==> src/rtl/acesso_pkg.sv <==
// -----------------------------------------------------------------------------
// acesso_pkg
// Shared definitions for the access sequencer front-end: code width, the
// "no permission" code, the sequencer state encoding and a counter-width
// helper used to size the internal timers.
// -----------------------------------------------------------------------------
package acesso_pkg;

  localparam int CODE_W = 3;
  localparam logic [CODE_W-1:0] CODE_NONE = 3'b000;

  typedef enum logic [2:0] {
    IDLE       = 3'd0,
    GET_FUNC   = 3'd1,
    CHECK      = 3'd2,
    SHOW_GRANT = 3'd3,
    SHOW_DENY  = 3'd4,
    LOCKOUT    = 3'd5
  } state_t;

  // Width of a counter that counts 0 .. n-1; never narrower than one bit.
  function automatic int cnt_w(input int n);
    return (n <= 1) ? 1 : $clog2(n);
  endfunction

endpackage

==> src/rtl/filtro_botao.sv <==
// -----------------------------------------------------------------------------
// filtro_botao
// Button conditioner: produces a clean level and a one-cycle pulse on each
// 0->1 transition of that level.
//
// Build option: DEBOUNCE_EN
//   defined   - input goes through a 2-flop synchronizer and a stability
//               filter; the level changes only after DEBOUNCE_CYCLES
//               consecutive samples that differ from the current level.
//   undefined - input is taken as clean and synchronous.
//
// Ports:
//   clk    in  system clock
//   rst_n  in  asynchronous active-low reset
//   btn    in  raw button level
//   level  out conditioned level
//   pulse  out one-cycle pulse on each rising edge of level
// -----------------------------------------------------------------------------
module filtro_botao
  import acesso_pkg::*;
#(
  parameter int DEBOUNCE_CYCLES = 4
) (
  input  logic clk,
  input  logic rst_n,
  input  logic btn,
  output logic level,
  output logic pulse
);

  logic level_q;

`ifdef DEBOUNCE_EN
  localparam int DB_W = cnt_w(DEBOUNCE_CYCLES);
  localparam logic [DB_W-1:0] DB_LAST = DB_W'(DEBOUNCE_CYCLES - 1);

  logic [1:0]      sync_q;
  logic            filt_q;
  logic [DB_W-1:0] db_cnt;

  always_ff @(posedge clk or negedge rst_n) begin
    if (!rst_n) begin
      sync_q <= '0;
      filt_q <= 1'b0;
      db_cnt <= '0;
    end else begin
      sync_q <= {sync_q[0], btn};
      // Any sample equal to the current level restarts the stability count.
      if (sync_q[1] == filt_q) begin
        db_cnt <= '0;
      end else if (db_cnt == DB_LAST) begin
        filt_q <= sync_q[1];
        db_cnt <= '0;
      end else begin
        db_cnt <= db_cnt + 1'b1;
      end
    end
  end

  assign level = filt_q;
`else
  // Keeps the filter length referenced when filtering is compiled out.
  logic [31:0] unused_cfg;
  assign unused_cfg = 32'(DEBOUNCE_CYCLES);

  assign level = btn;
`endif

  // Previous-sample register for edge detection; it runs in every state so a
  // press held across a state change never fires late.
  always_ff @(posedge clk or negedge rst_n) begin
    if (!rst_n) begin
      level_q <= 1'b0;
    end else begin
      level_q <= level;
    end
  end

  assign pulse = level & ~level_q;

endmodule

==> src/rtl/sequenciador_acesso.sv <==
// -----------------------------------------------------------------------------
// sequenciador_acesso
// Front-end for the permission verifier. Collects a user code and then a
// function code from the switches (each confirmed by a button press), drives
// them to the verifier, samples its result for one cycle, shows grant or deny
// for SHOW_CYCLES cycles and locks the panel for LOCK_CYCLES cycles after
// MAX_DENY consecutive denials. GET_FUNC aborts after TIMEOUT_CYCLES idle
// cycles.
//
// Build option: DEBOUNCE_EN (see filtro_botao) conditions confirm and cancel.
//
// Ports:
//   clk           in  system clock, rising edge
//   rst_n         in  asynchronous active-low reset
//   sw[2:0]       in  code switches
//   confirm       in  confirm button, active-high level
//   cancel        in  cancel button, active-high level
//   perm_in[2:0]  in  verifier result, 000 = no permission
//   user_out[2:0] out registered user code to verifier
//   func_out[2:0] out registered function code to verifier
//   granted_func  out latched granted function, 000 when not granted
//   grant         out high during grant display
//   deny          out high during deny display
//   locked        out high during lockout
//   busy          out high in any state except IDLE
// -----------------------------------------------------------------------------
module sequenciador_acesso
  import acesso_pkg::*;
#(
  parameter int SHOW_CYCLES     = 8,
  parameter int MAX_DENY        = 3,
  parameter int LOCK_CYCLES     = 16,
  parameter int TIMEOUT_CYCLES  = 32,
  parameter int DEBOUNCE_CYCLES = 4
) (
  input  logic              clk,
  input  logic              rst_n,
  input  logic [CODE_W-1:0] sw,
  input  logic              confirm,
  input  logic              cancel,
  input  logic [CODE_W-1:0] perm_in,
  output logic [CODE_W-1:0] user_out,
  output logic [CODE_W-1:0] func_out,
  output logic [CODE_W-1:0] granted_func,
  output logic              grant,
  output logic              deny,
  output logic              locked,
  output logic              busy
);

  // One timer serves the timeout, the display hold and the lockout, so it is
  // sized for the longest of the three.
  localparam int TIMER_MAX =
    (TIMEOUT_CYCLES > SHOW_CYCLES)
      ? ((TIMEOUT_CYCLES > LOCK_CYCLES) ? TIMEOUT_CYCLES : LOCK_CYCLES)
      : ((SHOW_CYCLES > LOCK_CYCLES) ? SHOW_CYCLES : LOCK_CYCLES);
  localparam int TIMER_W = cnt_w(TIMER_MAX);
  localparam int DENY_W  = cnt_w(MAX_DENY);

  localparam logic [TIMER_W-1:0] TIMEOUT_LAST = TIMER_W'(TIMEOUT_CYCLES - 1);
  localparam logic [TIMER_W-1:0] SHOW_LAST    = TIMER_W'(SHOW_CYCLES - 1);
  localparam logic [TIMER_W-1:0] LOCK_LAST    = TIMER_W'(LOCK_CYCLES - 1);
  localparam logic [DENY_W-1:0]  DENY_LAST    = DENY_W'(MAX_DENY - 1);

  state_t              state, state_next;
  logic [TIMER_W-1:0]  timer;
  logic [DENY_W-1:0]   deny_cnt;

  logic confirm_p, confirm_lvl;
  logic cancel_p,  cancel_lvl;

  filtro_botao #(.DEBOUNCE_CYCLES(DEBOUNCE_CYCLES)) u_filtro_confirm (
    .clk   (clk),
    .rst_n (rst_n),
    .btn   (confirm),
    .level (confirm_lvl),
    .pulse (confirm_p)
  );

  filtro_botao #(.DEBOUNCE_CYCLES(DEBOUNCE_CYCLES)) u_filtro_cancel (
    .clk   (clk),
    .rst_n (rst_n),
    .btn   (cancel),
    .level (cancel_lvl),
    .pulse (cancel_p)
  );

  // Confirm acts on its edge, cancel on its level.
  logic unused_btn;
  assign unused_btn = confirm_lvl ^ cancel_p;

  // ---------------------------------------------------------------------------
  // Next-state logic
  // ---------------------------------------------------------------------------
  always_comb begin
    // NOTE: default assignment first, so no path through the case leaves
    // state_next unassigned and no latch is inferred.
    state_next = state;
    unique case (state)
      IDLE: begin
        if (confirm_p && !cancel_lvl) state_next = GET_FUNC;
      end
      GET_FUNC: begin
        // Cancel beats a simultaneous confirm; an expired timer acts as cancel.
        if (cancel_lvl || (!confirm_p && timer == TIMEOUT_LAST)) begin
          state_next = IDLE;
        end else if (confirm_p) begin
          state_next = CHECK;
        end
      end
      CHECK: begin
        if (perm_in != CODE_NONE)     state_next = SHOW_GRANT;
        else if (deny_cnt == DENY_LAST) state_next = LOCKOUT;
        else                          state_next = SHOW_DENY;
      end
      SHOW_GRANT, SHOW_DENY: begin
        if (timer == SHOW_LAST) state_next = IDLE;
      end
      LOCKOUT: begin
        if (timer == LOCK_LAST) state_next = IDLE;
      end
      default: state_next = IDLE;
    endcase
  end

  // ---------------------------------------------------------------------------
  // State, timers, codes and registered indications
  // ---------------------------------------------------------------------------
  // NOTE: sequential state uses non-blocking assignments so every register
  // samples the pre-edge values, independent of statement order.
  always_ff @(posedge clk or negedge rst_n) begin
    if (!rst_n) begin
      state        <= IDLE;
      timer        <= '0;
      deny_cnt     <= '0;
      user_out     <= CODE_NONE;
      func_out     <= CODE_NONE;
      granted_func <= CODE_NONE;
      grant        <= 1'b0;
      deny         <= 1'b0;
      locked       <= 1'b0;
      busy         <= 1'b0;
    end else begin
      state <= state_next;

      // Indications are decoded from the next state so they line up with it.
      busy   <= (state_next != IDLE);
      grant  <= (state_next == SHOW_GRANT);
      deny   <= (state_next == SHOW_DENY);
      locked <= (state_next == LOCKOUT);

      // Timer restarts on every state change and counts cycles spent in the
      // current state.
      if (state_next != state || state == IDLE) timer <= '0;
      else                                      timer <= timer + 1'b1;

      unique case (state)
        IDLE: begin
          if (cancel_lvl) begin
            user_out <= CODE_NONE;
            func_out <= CODE_NONE;
          end else if (confirm_p) begin
            user_out <= sw;
          end
        end
        GET_FUNC: begin
          if (state_next == IDLE) begin
            user_out <= CODE_NONE;
            func_out <= CODE_NONE;
          end else if (confirm_p) begin
            func_out <= sw;
          end
        end
        CHECK: begin
          granted_func <= perm_in;
          // The lockout path leaves the count at MAX_DENY-1; it is cleared
          // when lockout ends, so it never wraps.
          if (perm_in != CODE_NONE)    deny_cnt <= '0;
          else if (deny_cnt != DENY_LAST) deny_cnt <= deny_cnt + 1'b1;
        end
        SHOW_GRANT, SHOW_DENY: begin
          if (state_next == IDLE) begin
            user_out     <= CODE_NONE;
            func_out     <= CODE_NONE;
            granted_func <= CODE_NONE;
          end
        end
        LOCKOUT: begin
          if (state_next == IDLE) deny_cnt <= '0;
        end
        default: ;
      endcase
    end
  end

endmodule

==> config.mk <==
export PLATFORM = asap7
export DESIGN_NAME = sequenciador_acesso
export DESIGN_NICKNAME = d
export VERILOG_FILES = /design/src/rtl/acesso_pkg.sv /design/src/rtl/filtro_botao.sv /design/src/rtl/sequenciador_acesso.sv
export SDC_FILE = /design/constraint.sdc
export NUM_CORES = 1
export LEC_CHECK = 0
export BUFFER_PORTS_ARGS = -buffer_cell BUFx2_ASAP7_75t_R
export CORE_MARGIN = 1
export CORE_UTILIZATION = 30
export CORNER = TC
export CTS_BUF_LIST = BUFx16f_ASAP7_75t_R
export DETAILED_ROUTE_END_ITERATION = 10
export GPL_TIMING_DRIVEN = 0
export SYNTH_ARGS = -nofsm -noshare
export SYNTH_HDL_FRONTEND = slang
export SYNTH_SLANG_ARGS = --single-unit
==> constraint.sdc <==
# times in ps, capacitances in fF
create_clock -name clk -period 730 [get_ports clk]
set_input_delay 36.5 -clock clk [delete_from_list [all_inputs] [get_ports clk]]
set_output_delay 36.5 -clock clk [all_outputs]
set_load 0.5 [all_outputs]
### Word level (Yosys, flattened, before mapping)

Cells that the tools add are included.
W data, S select, Z words.

* register bits: 24
* output and inout bits: 13

* $add $sub $neg: 2
* equal/unequal tests: 21
* multiplexer cells: 21
* bitwise gates (word level): 2
* reduce and logical (&&, ||, !) cells: 20

Operators with widths (number)
* $mux W3: 11
* $pmux W3 S5: 1
* $eq A3 B3 Y1 const B: 4
* $pmux W3 S2: 2
* $eq A3 B2 Y1 const B: 3
* $ne A3 B3 Y1 const B: 3
* $pmux W3 S3: 1
* $reduce_bool A3 Y1: 3
* $ne A2 B2 Y1 const B: 4
* $logic_not A3 Y1: 2
* $mux W2: 3
* $reduce_and A3 Y1: 2
* $reduce_bool A2 Y1: 3
* $add A5 B1 Y5 const B: 1
* $eq A5 B3 Y1 const B: 1
* $eq A5 B4 Y1 const B: 1
* $eq A5 B5 Y1 const B: 1
* $mux W5: 1
* $pmux W2 S2: 1
* $reduce_and A4 Y1: 1
* $eq A3 B1 Y1 const B: 1
* $ne A3 B3 Y1: 1
* $reduce_or A3 Y1: 1
* $add A2 B1 Y2 const B: 1
* other kinds (10): 13

### Logic depth before layout (Yosys ltp)

Gate-level depths: netlist of run 1.

* depth after elaboration: 10
* depth in mapped cells: 9

### By module

Synthesis of run 1 repeated with hierarchy kept, for this count alone.

* cells, all modules: 147
* area, all modules: 20.981 sq um

By module, submodules not included
* sequenciador_acesso: instances 1, cells each 139, area each 19.698 sq um, sequential area each 8.719 sq um
* filtro_botao: instances 2, cells each 4, area each 0.642 sq um, sequential area each 0.379 sq um

### Worst setup path after synthesis of run 1

OpenSTA, ideal clock, no wires.

* path kind: register to register
* from: register timer[0]
* to: register timer[3]
* setup time: 22.5 ps
* arrival time: 318.7 ps
* path slack: 388.8 ps
* stages on the path, launching flop included: 9
* cell sequence: DFFASRHQNx1 -> OR4x1 -> OR2x2 -> AO32x1 -> BUFx2 -> OR3x1 -> BUFx2 -> XNOR2x2 -> AND4x1

* word-level cells in the longest chain between the ends: 8

Ends and longest elaborated chain
* start: declaration: RTL line sequenciador_acesso.sv:66 `logic [TIMER_W-1:0] timer;`
* start signal: assignment: RTL line sequenciador_acesso.sv:155 `else timer <= timer + 1'b1;`
* $eq A5 B5 Y1: RTL line sequenciador_acesso.sv:105 `if (cancel_lvl || (!confirm_p && timer == TIMEOUT_LAST)) begin`
* $logic_and A1 B1 Y1: RTL line sequenciador_acesso.sv:105
* $logic_or A1 B1 Y1: RTL line sequenciador_acesso.sv:105
* $mux W3: RTL line sequenciador_acesso.sv:105
* $pmux W3 S5 (*): RTL line sequenciador_acesso.sv:99 `unique case (state)`
* via state_next[0]: RTL line sequenciador_acesso.sv:65 `state_t state, state_next;`
* $ne A3 B3 Y1 (*): RTL line sequenciador_acesso.sv:154 `if (state_next != state || state == IDLE) timer <= '0;`
* $logic_or A1 B1 Y1 (*): RTL line sequenciador_acesso.sv:154
* $mux W5 (*): RTL line sequenciador_acesso.sv:154

The timed path passes the listed nets; every way through them passes the cells marked *.
A chain may end at the register's enable or synchronous reset.

### Worst setup path in the final report of run 1

Ends and elaborated chain as after synthesis.

==> results.yml, run 1 <==
power:
  peakVddDrop_mv: 1.28
  sequentialPowerShare: 0.263
  p_leak_nw: 17.9
  p_total_uw: 204
  intPower_uw: 128
  swShare: 0.372
  power_density_nw_per_um2: 7950
  p_switching_uw: 75.8
  clock_power_share: 0.207
  p_comb_frac: 0.530
logic_synthesis:
  yosysUniqueCellTypes: 32
  synth_xor_area_frac: 0.0244
  ys.warnings.count: 1
  avgSynthCellArea_um2: 0.135
  synth_comb_area_leader: "simple AND/OR/NAND/NOR gates"
  synth_area_leaders: "DFFASRHQNx1, INVx1, AO21x1, AND3x1, NAND2x1"
  synth_seq_area_share: 0.448
  synth-compound-area-share: 0.195
  synth_top_area_frac: 0.448
  yosysMostFrequentCell: "INVx1"
  synth-simple-area-share: 0.223
  yosysTopAreaCell: "DFFASRHQNx1"
  synthAdderAreaFrac: 0
  async_flop_share: 1.00
  synth_commonest_cells: "INVx1, DFFASRHQNx1, AO21x1, AND3x1, NAND2x1"
  ys_ff_latch: 24
  ys.flop_type: "DFFASRHQNx1"
  syn_area_um2: 20.3
  synth_cells: 150
sta:
  maxSlewViolCount: 0
  fin_crit_ps: 359
  holdWs_ps: 5.93
  setup_tns_ps: 0
  rsz0062_at_grt: "false"
  setup_viol_count_final: 0
  fin_crit_sh: 0.491
  hold_viol_final: 0
  layout_setup_ws_ps: 371
  finClkSkew_ps: 2.57
  relSlewSlack: 0.672
  fmax_mhz: 2790
  worst_slew_pin_slew_ps: 105
route:
  drt_wl_total_um: 372
  wl_m3_um: 184
  num_vias: 1452
  drcViolationCount: 0
  wl_m2_um: 154
  routed-wl-m4_um: 23
  ant_nets: 0
  dr.first_iter.drc_count: 48
  drt_pass1_iterations: 2
  vias_per_cell: 5.63
  routedWlPerCell_um: 1.44
global_routing:
  grt_pass1_vias: 1376
  groute.usage.overall: 0.0473
  grt_max_degree: 25
  grt_first_pass_wirelength_um: 620
  gr-total-overflow: 0
setup_path:
  crit_arrival_ps: 377
  crit_required_ps: 749
  r2r_slack_ps: 371
  critPathKind: "register to register"
  critical_path_peak_fanout: 6
  start_kind: "register"
  cp-end-kind: "register"
clock_tree:
  clock_latency_ps: 38
  numClockSinks: 24
  cts_root_buffer: "BUFx16f"
  hold_buffers: 0
  path_clk_slew_ps: 10
  numCtsBuffers: 3
  cts_max_path_buffers: 2
  cts_max_level: 1
  cts_setup_buffers: 0
  cts_resized: 0
  cts_tree: "built"
layout:
  num-fill-cells: 363
  fin_cells: 258
  fin_nets: 210
  antenna_cells: 0
  fin_util: 0.388
  finalInstanceArea_um2: 25.6
  drive_gt1_frac: 0.273
  area_delta_synth_final_pct: 26.2
floorplan:
  initial_core_util: 0.307
  ios: 23
  core-area_um2: 66.0
  fp.dieH_um: 10.2
  rows: 30
  die-area_um2: 105
  die_w_um: 10.2
job:
  max_cap_viol_count: 0
placed_design:
  dpl.cell_count: 255
  hpwl_um: 287
  gp_congestion: 0.506
  dp_slack_ps: 369
  io_buffers: 22
  placed_area_um2: 24.7
worst_hold_path:
  min_path_type: "input port to register"
run_status:
  outcome: "completed"
## layout make-up
| type | count | area [µm²] | share of cell area |
|---|---|---|---|
| Clock buffer | 3 | 0.962 | 0.0376 |
| Multi-Input combinational cell | 87 | 8.98 | 0.351 |
| Sequential cell | 24 | 9.10 | 0.355 |
| Tap cell | 60 | 1.75 | 0.0683 |
| Inverter | 29 | 1.28 | 0.0501 |
| Timing Repair Buffer | 22 | 1.60 | 0.0626 |
| Tie cell | 24 | 1.05 | 0.0410 |
| Buffer | 9 | 0.889 | 0.0347 |
## sequential cells by signal (all words and copies together) (netlist names)
signal                    flops
grant                         1
user_out                      3
timer                         5
deny                          1
busy                          1
u_filtro_confirm.level_q      1
state                         3
locked                        1
granted_func                  3
func_out                      3
deny_cnt                      2
## critical path: stages, from the launching register on
cell and delay, ps:
DFFASRHQNx1 79, OR4x1 57, OR2x2 30, AO32x1 30, BUFx2 22, OR3x1 29, BUFx2 23, XNOR2x2 35
AND4x1 33
## layout by cell type (no fill, tap or decap)
| cell | netlist | layout |
|---|---|---|
| BUFx16f | 0 | 3 |
| BUFx6f | 3 | 3 |
| BUFx2 | 5 | 27 |
| TIEHIx1 | 1 | 24 |
| OR4x1 | 2 | 2 |
| AOI22x1 | 1 | 1 |
| INVx2 | 1 | 1 |
| AO21x1 | 13 | 13 |
| XOR2x1 | 1 | 1 |
| OA211x2 | 4 | 4 |
| AND4x1 | 6 | 6 |
| AND3x1 | 9 | 9 |
| DFFASRHQNx1 | 24 | 24 |
| AO221x1 | 1 | 1 |
| AO33x2 | 1 | 1 |
| OR5x1 | 2 | 2 |
| XNOR2x2 | 1 | 1 |
| NOR3x1 | 1 | 1 |
| AO22x2 | 1 | 1 |
| OR2x2 | 5 | 5 |
| XOR2x2 | 1 | 1 |
| NOR2x1 | 5 | 5 |
| OAI22x1 | 3 | 3 |
| NAND2x1 | 9 | 9 |
| BUFx3 | 1 | 1 |
| AOI211x1 | 1 | 1 |
| OR3x1 | 5 | 5 |
| OAI21x1 | 2 | 2 |
| INVx1 | 28 | 28 |
| AO32x1 | 6 | 6 |
| AOI21x1 | 1 | 1 |
| AND2x2 | 5 | 5 |
| OA21x2 | 1 | 1 |
## worst paths after layout
kind / startpoint / to / cells past startpoint
max: timer[0]$_DFF_PN0_ / timer[3]$_DFF_PN0_ / 8
min: confirm / u_filtro_confirm.level_q$_DFF_PN0_ / 1
max reg2reg: timer[0]$_DFF_PN0_ / timer[3]$_DFF_PN0_ / 8
min reg2reg: deny_cnt[0]$_DFFE_PN0P_ / deny_cnt[0]$_DFFE_PN0P_ / 1
max in group asynchronous: rst_n / timer[3]$_DFF_PN0_ / 1
min in group asynchronous: rst_n / func_out[1]$_DFFE_PN0P_ / 1
## power groups by stage
stage,Combinational (mW),Clock [mW],Sequential (mW)
after floorplan,0.0914,0,0.0529
after global placement,0.109,0,0.0542
after detailed placement,0.109,0,0.0542
after CTS,0.109,0.0427,0.0536
after global routing,0.115,0.0440,0.0545
final,0.108,0.0421,0.0536
## metal layers
layer	track usage	part of all wire	vias to the layer above
M1	-	-	580
M2	0.107	0.41	808
M3	0.0940	0.49	50
M4	0.0148	0.062	14
M5	0.0150	0.024	0
M6	0	0	0
M7	0	0	-
## cells by family after synthesis
group | count (synthesis)
AO/OA/AOI/OAI | 35
XOR/XNOR | 3
other | 1
buffers and inverters | 38
AND/OR/NAND/NOR | 49
flip-flops | 24
(Power assumes the default switching activity.)
==> inputs of run 2 (changes only) <==
--- a/config.mk
+++ b/config.mk
@@ -5,6 +5,7 @@
 export SDC_FILE = /design/constraint.sdc
 export NUM_CORES = 1
 export LEC_CHECK = 0
+export ABC_AREA = 1
 export BUFFER_PORTS_ARGS = -buffer_cell BUFx2_ASAP7_75t_R
 export CORE_MARGIN = 1
 export CORE_UTILIZATION = 30
==> constraint.sdc (replaced) <==
# times in ps, capacitances in fF
create_clock -name clk -period 298 [get_ports clk]
set_input_delay 14.9 -clock clk [delete_from_list [all_inputs] [get_ports clk]]
set_output_delay 14.9 -clock clk [all_outputs]
set_load 0.5 [all_outputs]
==> results.yml, run 2 <==
run_status:
  outcome: "finished with violations"
  violations: "negative setup slack"
layout:
  antenna_cells: 0
  num-fill-cells: 400
  mostFrequentLayoutCell: "INVx1"
  fin_nets: 251
  most-common-layout-cells: "INVx1, DFFASRHQNx1, TIEHIx1, BUFx2, NAND2x1"
  finalInstanceArea_um2: 31.9
  largest_reg_flops: 5
  fin_util: 0.399
  drive_gt1_frac: 0.388
  regArea_um2: 9.10
  multi_input_area_um2: 13.7
  area_delta_synth_final_pct: 30.3
  largest_register: "timer"
route:
  drt_pass1_iterations: 2
  vias_per_cell: 5.06
  num_vias: 1549
  routedWlPerCell_um: 1.31
  drt_wl_total_um: 401
  dr.first_iter.drc_count: 14
  drcViolationCount: 0
  ant_nets: 0
global_routing:
  grt_max_degree: 25
  gr-max-usage-layer: "M2"
  grtUsagem3: 0.0853
  grtUsagem4: 0.0148
  groute.usage.overall: 0.0430
  global_route.usage.m2: 0.0930
  grt_first_pass_wirelength_um: 680
  gr-total-overflow: 0
  grt_pass1_vias: 1513
setup_path:
  cp-end-kind: "register"
  worstPathCellList: "NOR2x1 > NAND2x2 > OAI21x1 > NAND3x2 > NOR2x2 > NAND3x2 > AND2x2 > NAND2x1 > NAND2x2"
  r2r_end: "func_out[1]$_DFFE_PN0P_"
  r2r_slack_ps: -5
  critical_path_peak_fanout: 6
  critPathBufInv: 0
  crit_arrival_ps: 322
  reg2regPathDepth: 9
  critPathKind: "register to register"
  r2r-start: "timer[2]$_DFF_PN0_"
  slowest_delay_ps: 73
  crit_required_ps: 317
  cp_top_family: "simple AND/OR/NAND/NOR gates"
  start_kind: "register"
  cpMaxStageDelayCell: "DFFASRHQNx1"
placed_design:
  hpwl_um: 314
  placed_area_um2: 29.1
  gp_congestion: 0.509
  io_buffers: 22
power:
  peakVddDrop_mv: 5.17
  power_density_nw_per_um2: 21900
  p_comb_frac: 0.640
  p_switching_uw: 315
  swShare: 0.452
  intPower_uw: 382
  clock_power_share: 0.154
  p_leak_nw: 24.4
  sequentialPowerShare: 0.206
logic_synthesis:
  ys_ff_latch: 24
  synth_seq_area_share: 0.372
  synth_area_leaders: "DFFASRHQNx1, OAI21x1, NAND2x1, NAND3x2, INVx1"
  ys.warnings.count: 1
  synth_commonest_cells: "INVx1, DFFASRHQNx1, NAND2x1, OAI21x1, NOR2x1"
  async_flop_share: 1.00
  avgSynthCellArea_um2: 0.141
  yosysUniqueCellTypes: 26
  ys.flop_type: "DFFASRHQNx1"
  synth_top_area_frac: 0.372
  yosysMostFrequentCell: "INVx1"
  syn_area_um2: 24.5
  yosysTopAreaCell: "DFFASRHQNx1"
  synth_cells: 173
sta:
  fin_crit_sh: 1.02
  relSlewSlack: 0.661
  worst_slew_pin_slew_ps: 108
  fin_crit_ps: 303
  rsz0062_at_grt: "true"
  fmax_mhz: 3300
  layout_setup_ws_ps: -5.15
  hold_viol_final: 0
  finClkSkew_ps: 1.90
  setup_viol_count_final: 11
  maxSlewViolCount: 0
worst_hold_path:
  min_delay_path_depth: 2
  hp-start: "confirm"
  holdPathEnd: "u_filtro_confirm.level_q$_DFF_PN0_"
  min_path_type: "input port to register"
job:
  max_cap_viol_count: 0
floorplan:
  core-area_um2: 79.9
  ios: 23
  initial_core_util: 0.306
  die-area_um2: 122
  die_w_um: 11.0
  rows: 33
  fp.dieH_um: 11.0
clock_tree:
  cts_max_level: 1
  cts_tree: "built"
  cts_root_buffer: "BUFx16f"
  clock_latency_ps: 37
  path_clk_slew_ps: 12
  numCtsBuffers: 3
  cts_max_path_buffers: 2
  numClockSinks: 24
[run 2: layer usage]
layer  up-vias  routed length (µm)
M1         638                   -
M2         855                 163
M7           -                   0
M4          15                  23
M6           0                   0
M3          41                 199
M5           0                  15
[run 2: final cells by class]
type,count,area share
Buffer,1,0.00457
Inverter,34,0.0531
Clock buffer,3,0.0302
Tie cell,24,0.0329
Timing Repair Buffer,40,0.102
Tap cell,66,0.0604
Multi-Input combinational cell,113,0.429
Sequential cell,24,0.285
Clock inverter,1,0.00183
[run 2: how the worst max path moves through the flow]
stage                                  start                      end  slack, ps  depth (start not counted)
after floorplan           state[0]$_DFF_PN0_       timer[1]$_DFF_PN0_        -19                          9
after global placement    state[0]$_DFF_PN0_  func_out[1]$_DFFE_PN0P_        -36                         10
after detailed placement  state[1]$_DFF_PN0_       timer[1]$_DFF_PN0_        -39                          8
after CTS                 state[0]$_DFF_PN0_       timer[1]$_DFF_PN0_         -7                         10
after global routing      state[0]$_DFF_PN0_       timer[4]$_DFF_PN0_        -17                         10
final                     timer[2]$_DFF_PN0_  func_out[1]$_DFFE_PN0P_         -5                          9
[run 2: cell families (layout without fill, tap and decap cells)]
logic type,count (synthesis),count (layout),share of synthesized area
simple gates,77,77,0.378
buf+inv,35,79,0.0751
compound gates,30,30,0.134
flops,24,24,0.372
xor+xnor,6,6,0.0393
other cells,1,24,0.00179
[run 2: power groups by stage]
stage	registers (mW)	clock network (mW)	logic (mW)
after floorplan	0.153	0	0.339
after global placement	0.155	0	0.393
after detailed placement	0.155	0	0.394
after CTS	0.144	0.109	0.433
after global routing	0.146	0.111	0.469
final	0.143	0.107	0.446
[run 2: per-stage QoR]
step                std cells  hold WS, ps  TNS [ps]  worst slack [ps]  total power [mW]
floorplan                 196        -6.26      -180             -18.7             0.492
global placement          284         25.1      -430             -35.9             0.548
detailed placement        284         25.2      -460             -39.3             0.549
CTS                       301         1.23     -54.1             -7.47             0.686
global route              306         2.79      -193             -17.5             0.726
finish                    306         1.98     -24.3             -5.15             0.697
[run 2: repair_timing]
| action | 4_1_cts | 5_1_grt |
|---|---|---|
| endpoints found under the setup margin | 14 | 14 |
| hold endpoints to repair | 25 | 0 |
| hold buffers | 2 | 0 |
| setup buffers | 11 | 5 |
| gates resized for setup | 0 | 1 |
| pin swaps | 14 | 17 |
[run 2: worst register-to-register path, stage delays in order, from the launching register on]
cell         delay [ps]
DFFASRHQNx1          73
NOR2x1               25
NAND2x2              23
OAI21x1              29
NAND3x2              33
NOR2x2               22
NAND3x2              27
AND2x2               27
NAND2x1              12
NAND2x2              14
==> inputs of run 3 (changes only) <==
--- a/config.mk
+++ b/config.mk
@@ -8,11 +8,12 @@
 export ABC_AREA = 1
 export BUFFER_PORTS_ARGS = -buffer_cell BUFx2_ASAP7_75t_R
 export CORE_MARGIN = 1
-export CORE_UTILIZATION = 30
+export CORE_UTILIZATION = 39
 export CORNER = TC
 export CTS_BUF_LIST = BUFx16f_ASAP7_75t_R
 export DETAILED_ROUTE_END_ITERATION = 10
 export GPL_TIMING_DRIVEN = 0
+export SLEW_MARGIN = 20
 export SYNTH_ARGS = -nofsm -noshare
 export SYNTH_HDL_FRONTEND = slang
 export SYNTH_SLANG_ARGS = --single-unit
==> results.yml, run 3 (synthesized netlist as in run 2, its figures left out) <==
layout:
  most-common-layout-cells: "INVx1, DFFASRHQNx1, TIEHIx1, BUFx2, OAI21x1"
  fin_cells: 296
  fin_nets: 250
  fin_util: 0.514
  antenna_cells: 0
  largest_register: "timer"
  drive_gt1_frac: 0.391
  mostFrequentLayoutCell: "INVx1"
  largest_reg_flops: 5
  finalInstanceArea_um2: 31.7
  area_delta_synth_final_pct: 29.7
clock_tree:
  cts_tree: "built"
  cts_max_level: 1
  numCtsBuffers: 3
  numClockSinks: 24
  path_clk_slew_ps: 11
  cts_root_buffer: "BUFx16f"
  cts_max_path_buffers: 2
  clock_latency_ps: 38
global_routing:
  grt_first_pass_wirelength_um: 662
  gr-total-overflow: 0
  grt_max_degree: 25
  grt_pass1_vias: 1497
  groute.usage.overall: 0.0524
setup_path:
  critical_path_peak_fanout: 6
  crit_arrival_ps: 344
  cp-end-kind: "register"
  crit_required_ps: 329
  start_kind: "register"
  critPathKind: "register to register"
power:
  power_density_nw_per_um2: 22300
  peakVddDrop_mv: 5.10
  sequentialPowerShare: 0.207
  p_comb_frac: 0.647
  p_leak_nw: 24.6
  p_switching_uw: 320
  intPower_uw: 388
  swShare: 0.452
  clock_power_share: 0.147
  p_total_uw: 709
route:
  drt_pass1_iterations: 2
  ant_nets: 0
  routedWlPerCell_um: 1.28
  num_vias: 1532
  vias_per_cell: 5.18
  drcViolationCount: 0
  dr.first_iter.drc_count: 19
  drt_wl_total_um: 379
sta:
  rsz0062_at_grt: "true"
  setup_viol_count_final: 14
  fin_crit_ps: 312
  holdWs_ps: 1.68
  fmax_mhz: 3200
  fin_crit_sh: 1.05
  finClkSkew_ps: 2.03
  setup_tns_ps: -117
  relSlewSlack: 0.676
  worst_slew_pin_slew_ps: 104
  maxSlewViolCount: 0
  layout_setup_ws_ps: -14.3
  hold_viol_final: 0
floorplan:
  core-area_um2: 61.7
  rows: 29
  ios: 23
  fp.dieH_um: 9.92
  die_w_um: 9.92
  initial_core_util: 0.396
  die-area_um2: 98.4
placed_design:
  dp_slack_ps: -40.6
  dpl.cell_count: 276
  hpwl_um: 304
  io_buffers: 22
  gp_congestion: 0.526
  placed_area_um2: 28.8
job:
  max_cap_viol_count: 0
run_status:
  violations: "negative setup slack"
  outcome: "finished with violations"
worst_hold_path:
  min_path_type: "input port to register"
## run 3: cell count changes in the layout (fill, tap and decap cells not counted), sizes merged
| cell | delta |
|---|---|
| INV | -1 |
| BUF | -1 |
## run 3: power groups by stage
stage	Combinational [mW]	Sequential [mW]	Clock, mW
2_1_floorplan	0.339	0.153	0
3_3_place_gp	0.393	0.155	0
3_5_place_dp	0.394	0.155	0
4_1_cts	0.438	0.147	0.105
5_1_grt	0.483	0.149	0.108
6_report	0.458	0.146	0.104
## run 3: metal layers
layer	GRT usage	vias to the layer above	routed length, µm
M2	0.114	839	151
M7	0	-	0
M3	0.106	42	193
M5	0.0216	0	14
M1	-	635	-
M4	0.0141	16	19
M6	0	0	0
## run 3: area by class of cell
type / instances / area, µm²
Tap cell: 58 / 1.69
Timing Repair Buffer: 39 / 3.18
Fill cell: 343 / 30.0
Tie cell: 24 / 1.05
Clock buffer: 3 / 0.962
Inverter: 34 / 1.69
Buffer: 1 / 0.146
Multi-Input combinational cell: 113 / 13.9
Sequential cell: 24 / 9.10
## run 3: worst paths after layout
kind                                                      end                   startpoint  cells after the start  slack (ps)
setup / recovery                      func_out[0]$_DFFE_PN0P_           state[1]$_DFF_PN0_                     10         -14
hold reg to reg                   granted_func[1]$_DFFE_PN0P_  granted_func[1]$_DFFE_PN0P_                      1          56
hold / removal             u_filtro_confirm.level_q$_DFF_PN0_                      confirm                      2           2
setup reg to reg                      func_out[0]$_DFFE_PN0P_           state[1]$_DFF_PN0_                     10         -14
max in group asynchronous             func_out[0]$_DFFE_PN0P_                        rst_n                      2         266
min in group asynchronous                  timer[3]$_DFF_PN0_                        rst_n                      2           8
## run 3: worst max-delay path, cell delays in order, from the launching register on
cell	delay [ps]
DFFASRHQNx1	74
BUFx6f	29
BUFx6f	18
NOR2x2	12
OAI21x1	29
NAND3x2	40
INVx4	13
NAND3x2	25
AOI21x1	34
NAND2x1	21
NAND2x1	10
## run 3: what timing repair did
item / 4_1_cts / 5_1_grt
pin swaps: 8 / 4
setup buffers: 7 / 8
resized for setup: 4 / 1
endpoints found under the setup margin: 14 / 15
hold buffers: 2 / 0
endpoints found under the hold margin: 25 / 0
